==> config.mk <==
export PLATFORM = asap7
export DESIGN_NAME = prg_arbiter
export DESIGN_NICKNAME = d
export VERILOG_FILES = /design/src/rtl/prg_arbiter.sv
export SDC_FILE = /design/constraint.sdc
export NUM_CORES = 1
export LEC_CHECK = 0
export ABC_AREA = 1
export ABC_CLOCK_PERIOD_IN_PS = 497
export BUFFER_PORTS_ARGS = -buffer_cell BUFx4_ASAP7_75t_R
export CAP_MARGIN = 20
export CORE_MARGIN = 1.5
export CORE_UTILIZATION = 30
export CORNER = WC
export DETAILED_ROUTE_END_ITERATION = 10
export HOLD_SLACK_MARGIN = 5.0
export PLACE_DENSITY_LB_ADDON = 0.08
export SLEW_MARGIN = 20
export SYNTH_ARGS = -nofsm -noshare
export SYNTH_HDL_FRONTEND = slang
export SYNTH_SLANG_ARGS = --single-unit
==> constraint.sdc <==
# times in ps, capacitances in fF
create_clock -name clk -period 497 [get_ports clk]
set_input_delay 24.85 -clock clk [delete_from_list [all_inputs] [get_ports clk]]
set_output_delay 24.85 -clock clk [all_outputs]
set_load 5 [all_outputs]
==> src/rtl/prg_arbiter.sv <==
// Round-robin arbiter sharing one pseudorandom byte generator between GA requesters.
// One PRG transaction at a time; a watchdog aborts a hung PRG with an error response.
module prg_arbiter #(
  parameter int NUM_REQ = 4,
  parameter int TIMEOUT = 64,
  parameter int CNT_W   = 7
) (
  input  logic               clk,
  input  logic               reset,
  input  logic [NUM_REQ-1:0] req,
  output logic [NUM_REQ-1:0] rsp_valid,
  output logic [7:0]         rsp_data,
  output logic               rsp_err,
  output logic               busy,
  output logic               prg_start,
  input  logic [7:0]         prg_value,
  input  logic               prg_done,
  output logic [1:0]         dbg_state
);

  localparam int PTR_W = (NUM_REQ > 1) ? $clog2(NUM_REQ) : 1;

  localparam logic [1:0] ST_IDLE    = 2'd0;
  localparam logic [1:0] ST_ISSUE   = 2'd1;
  localparam logic [1:0] ST_WAIT    = 2'd2;
  localparam logic [1:0] ST_DELIVER = 2'd3;

  localparam logic [NUM_REQ-1:0] ONE_HOT0 = NUM_REQ'(1);

  logic [1:0]         r_state;
  logic [PTR_W-1:0]   r_rr_ptr;
  logic [PTR_W-1:0]   r_grant;
  logic [CNT_W-1:0]   r_wdog;
  logic [NUM_REQ-1:0] r_rsp_valid;
  logic [7:0]         r_rsp_data;
  logic               r_rsp_err;
  logic               r_busy;
  logic               r_prg_start;

  logic               w_found;
  logic [PTR_W-1:0]   w_pick;
  logic [PTR_W-1:0]   w_next_ptr;
  int                 w_idx;

  // First set request scanning upward from r_rr_ptr, wrapping modulo NUM_REQ.
  always_comb begin
    w_found = 1'b0;
    w_pick  = '0;
    w_idx   = 0;
    for (int i = 0; i < NUM_REQ; i++) begin
      w_idx = int'(r_rr_ptr) + i;
      if (w_idx >= NUM_REQ) w_idx = w_idx - NUM_REQ;
      if (!w_found && req[PTR_W'(w_idx)]) begin
        w_found = 1'b1;
        w_pick  = PTR_W'(w_idx);
      end
    end
    w_next_ptr = (w_pick == PTR_W'(NUM_REQ - 1)) ? '0 : w_pick + 1'b1;
  end

  // PRG handshake: prg_start is a one-cycle strobe; the PRG later answers with a
  // one-cycle prg_done carrying prg_value. prg_done is only honoured in WAIT, so
  // stale strobes in any other state are dropped.
  always_ff @(posedge clk) begin
    if (reset) begin
      r_state     <= ST_IDLE;
      r_rr_ptr    <= '0;
      r_grant     <= '0;
      r_wdog      <= '0;
      r_rsp_valid <= '0;
      r_rsp_data  <= '0;
      r_rsp_err   <= 1'b0;
      r_busy      <= 1'b0;
      r_prg_start <= 1'b0;
    end else begin
      r_prg_start <= 1'b0;
      r_rsp_valid <= '0;
      r_rsp_data  <= '0;
      r_rsp_err   <= 1'b0;
      case (r_state)
        ST_IDLE: begin
          r_busy <= w_found;
          if (w_found) begin
            r_grant     <= w_pick;
            r_rr_ptr    <= w_next_ptr;
            r_prg_start <= 1'b1;
            r_state     <= ST_ISSUE;
          end
        end
        ST_ISSUE: begin
          r_wdog  <= '0;
          r_busy  <= 1'b1;
          r_state <= ST_WAIT;
        end
        ST_WAIT: begin
          r_wdog <= r_wdog + 1'b1;
          r_busy <= 1'b1;
          // A done on the last watchdog cycle still counts as a good result.
          if (prg_done) begin
            r_rsp_data  <= prg_value;
            r_rsp_valid <= ONE_HOT0 << r_grant;
            r_state     <= ST_DELIVER;
          end else if (r_wdog == CNT_W'(TIMEOUT - 1)) begin
            r_rsp_err   <= 1'b1;
            r_rsp_valid <= ONE_HOT0 << r_grant;
            r_state     <= ST_DELIVER;
          end
        end
        default: begin
          r_busy  <= 1'b0;
          r_state <= ST_IDLE;
        end
      endcase
    end
  end

  assign rsp_valid = r_rsp_valid;
  assign rsp_data  = r_rsp_data;
  assign rsp_err   = r_rsp_err;
  assign busy      = r_busy;
  assign prg_start = r_prg_start;
  assign dbg_state = r_state;

endmodule

======== Word level (Yosys, flattened, before mapping) ========
Index checks and enable logic that the tools add are counted.
cells by class
  shift-type cells ........................ 1
  equal/unequal tests ..................... 6
  reductions and logical operators ........ 15
  bitwise gates (word level) .............. 3
  $add $sub $neg .......................... 9
  magnitude comparators ................... 8
  mux-type cells .......................... 35
operators by type and width
  kind                                                                    number
  2-bit two-way mux                                                       12
  2-bit by 4-bit < comparator with 1-bit output (second input constant)   4
  1-bit two-way mux                                                       14
  7-bit case mux with 2 select lines                                      1
  3-bit >= comparator (second input constant)                             3
  1-bit binary-select mux with 2-bit select                               4
  4-bit two-way mux                                                       2
  2-bit by 1-bit subtractor with 2-bit output (second input constant)     4
  7-bit by 1-bit adder with 7-bit output (second input constant)          1
  7-bit by 6-bit equality test with 1-bit output (second input constant)  1
  2-bit by 2-bit adder with 3-bit output (second input constant)          2
  2-bit case mux with 3 select lines                                      1
  2-bit OR reduction                                                      3
  3-bit OR reduction                                                      2
  2-bit equality test (second input constant)                             2
  2-bit AND reduction                                                     2
  1-bit by 2-bit << shifter with 4-bit output (first input constant)      1
  2-bit by 1-bit adder with 3-bit output (second input constant)          1
  2-bit by 3-bit >= comparator with 1-bit output (second input constant)  1
  1-bit logical AND                                                       3
  1-bit logical NOT                                                       3
  3-bit inequality test (second input constant)                           1
  1-bit NOT                                                               3
  2-bit by 1-bit adder with 2-bit output (second input constant)          1
  5 further kinds                                                         5
storage, ports and cells
  output and inout bits ................... 17
  bits in registers ....................... 28
  logic and storage cells ................. 86

======== Longest topological paths before layout ========
  word-level depth ........................ 17
  mapped depth ............................ 11
  depth with buffers taken out ............ 10

======== Least setup slack after synthesis ========
OpenSTA, ideal clock, no wires.
  kind .................................... register -> register
  start ................................... register r_rr_ptr[0]
  end ..................................... register r_rr_ptr[1]
  stages on the path, launching flop included .. 11
  clock period less this slack ............ 409.0 ps
  data arrival time ....................... 379.6 ps
  setup time .............................. 29.4 ps
  path buffers ............................ 2
  setup slack ............................. 88.0 ps
  cells stage by stage .................... DFFHQNx1 BUFx12f BUFx12f NOR2x2 NOR2x1 NAND2x1 OAI21x1 AND2x2 AOI21x1 NOR2x1 NOR2x2
on the way
  word-level cells in the longest chain between the ends .. 17
  elaborated cells on any way between the ends .. 45
  those cells by class .................... add/sub (8); order compare (4); eq/ne (1); mux (25); reduce/logical (7)
RTL lines
  element                                                                          line  text
  from (decl)                                                                      31    logic [PTR_W-1:0] r_rr_ptr;
  from (signal assigned)                                                           85    r_rr_ptr <= w_next_ptr;
  branches (longest 17 deep; another with 2-bit by 1-bit adder with 3-bit output)  --
Parallel ways; which one is timed is not known. The select of a mux whose other input is x is not followed.
A chain may end at the register's enable or synchronous reset.

======== Final worst setup path ========
  start ................................... register r_rr_ptr[0]
  end ..................................... register r_rr_ptr[0]
The elaborated chain is that of the path after synthesis.

==> reports/metrics.cfg <==
[logic_synthesis]
synth_cell_type_count=27
synth_fa_ha_area_frac=0
syn-cell-area_sq_um=23.4
synth_top_area_frac=0.349
synth_area_leaders=DFFHQNx1 35%, NOR2x1 7.8%, AND3x1 6.7%, INVx1 6.7%, OAI21x1 6.0%
synth_comb_area_leader=simple AND/OR/NAND/NOR gates
synth_top_area_cell=DFFHQNx1
synthXorXnorAreaFrac=0.0143
netlist_instances=195
ys_warn_count=1
synthSimpleGateAreaFrac=0.348
synth_compound_area_frac=0.154
yosysSeqAreaShare=0.349
synth-seq-cells=28
syn_nets=210
avgSynthCellArea_sq_um=0.120

[worst_setup_path]
arrival_ps=526
required_ps=565
endpoint_kind=register
start_kind=register
crit_path_max_fanout=19
crit_type=reg2reg

[drt]
wire_per_inst_um=1.29
drt_iter0_drc=28
num_vias=1590
wl_m3_um=173
viasPerCell=5.10
finalWirelength_um=403
remaining_drc_errors=0
wl_m2_um=177
wl_m4_um=41
ant_nets=0
first_pass_iters=2

[cts]
clockRootBuffer=BUFx2
clock_latency_ps=77
cts_sinks=28
numCtsBuffers=3
cts_tree=built
htree_levels=1
cts_buffer_depth=2
clk_pin_slew_ps=74
cts.repair.resized=0

[pwr]
vdd_drop_max_uv=1670
power_density_nw_per_um2=7640
p_total_mw=0.227
p_leak_nw=368

[global_routing]
grt_max_degree=20
grt.total_usage=0.0376
grt_pass1_wl_um=694
grt_pass1_vias=1537
grt_overflow_total=0

[sta]
finalCritPeriodShare=0.922
setup_tns_ps=0
min_period_ps=458
finalSetupViolCount=0
tightest_slew_ps=136
drv_slew=0
fin_skew_ps=8.48
hold_viol=0
hold_slack_ps=10.4
max_freq_ghz=2.18
rsz0062_at_grt=false
maxSlewHeadroom=0.575

[die]
ios=32
die_w_um=11.8
num_rows=32
start_util=0.308
die_h_um=11.8
core_sq_um=76.0
dieArea_sq_um=140

[placed_design]
globalplace.congestion=0.501
port_buffers=31
dpl.hpwl_um=316
place_area_sq_um=27.4

[finish]
fin_util=0.391
antenna_cells=0
layout.cell_area.non_filler_sq_um=29.7
final_nets=264
drive_gt1_frac=0.391
syn2layout_area_growth_pct=26.8

[hold_path]
holdCritPathClass=in2reg

[run]
drv_cap=0

[run_status]
status=finished clean

==> Yosys cell counts <==
master     n
AND2x2     8
AND2x4     1
AND3x1    18
AND3x2     1
AND4x1     1
AO21x1     5
AOI211x1   1
AOI21x1    6
BUFx12f    2
BUFx2      8
BUFx6f     1
DFFHQNx1  28
INVx1     36
INVx2      4
INVx4      1
NAND2x1   14
NAND2x2    4
NAND3x1    5
NOR2x1    21
NOR2x2     4
NOR3x1     2
OA211x2    6
OA21x2     2
OAI21x1   12
OR3x1      2
XNOR2x2    1
XOR2x1     1
==> final timing paths <==
check,from,end,slack (ps),cells after the start
setup / recovery,r_rr_ptr[0],r_rr_ptr[0],39,9
hold / removal,reset,r_rr_ptr[1],10,5
hold reg to reg,r_grant[0],rsp_valid[0],89,1
setup reg to reg,r_rr_ptr[0],r_rr_ptr[0],39,9
==> routing by layer <==
| metal | part of all wire | global-route usage | vias up |
|---|---|---|---|
| M1 | - | - | 706 |
| M2 | 0.44 | 0.0879 | 809 |
| M3 | 0.43 | 0.0713 | 64 |
| M4 | 0.10 | 0.0156 | 11 |
| M5 | 0.025 | 0.00835 | 0 |
| M6 | 0 | 0 | 0 |
| M7 | 0 | 0 | - |
==> logic make-up (layout without fill, tap and decap cells) <==
family,count (synthesis),after routing
AOI/OAI and AO/OA,32,32
xor gates and xnor gates,2,2
buffers and inverters,52,105
DFF,28,28
and+or+nand+nor,81,81
==> through the flow <==
step	instances	worst slack [ps]
after detailed placement	281	46.9
after floorplan	195	88.0
after global placement	281	49.0
after CTS	312	36.1
final	312	38.9
after global routing	312	15.3
==> cell type report <==
| class | count | area [sq um] |
|---|---|---|
| Inverter | 41 | 1.90 |
| Timing Repair Buffer | 60 | 5.32 |
| Sequential cell | 28 | 8.18 |
| Multi-Input combinational cell | 115 | 12.1 |
| Fill cell | 396 | 46.3 |
| Clock buffer | 4 | 0.335 |
| Tap cell | 64 | 1.87 |
==> worst max-delay path, stage by stage (launching register included) <==
cell      delay [ps]
DFFHQNx2         104
BUFx5             65
NOR2x1            42
NOR2x2            29
NAND2x2           31
NOR2x1            32
NAND3x1           31
OAI21x1           35
NAND2x1           31
AND3x2            45
==> flip-flops by register name, indices dropped and copies added (netlist names) <==
register,count
rsp_valid,4
prg_start,1
r_wdog,7
rsp_err,1
rsp_data,8
dbg_state,2
busy,1
r_rr_ptr,2
r_grant,2
==> layout by cell type (no fill, tap or decap) <==
cell,count
NOR2x2,4
AO21x1,5
AND2x2,8
AND3x2,1
NOR2x1,21
BUFx4f,1
NAND3x1,5
OA21x2,2
XOR2x1,1
DFFHQNx1,27
INVx1,36
DFFHQNx2,1
BUFx4,31
AOI21x1,6
OAI21x1,12
BUFx5,1
NAND2x1,14
XNOR2x2,1
OR3x1,2
AND2x4,1
AOI211x1,1
INVx2,4
NAND2x2,4
AND4x1,1
INVx4,1
AND3x1,18
OA211x2,6
NOR3x1,2
BUFx2,31
==> what timing repair did <==
| item | CTS | global route |
|---|---|---|
| hold buffers | 27 | 0 |
| setup buffers | 0 | 0 |
| hold endpoints to repair | 18 | 0 |
==> report_power, final <==
group          internal, mW  switching (mW)  leakage [nW]
Clock               0.00776          0.0155          4.71
Sequential           0.0638         0.00551          74.2
Combinational        0.0519          0.0819           289
Total                 0.123           0.103           368
No activity file was read; power rests on OpenSTA's default activity.
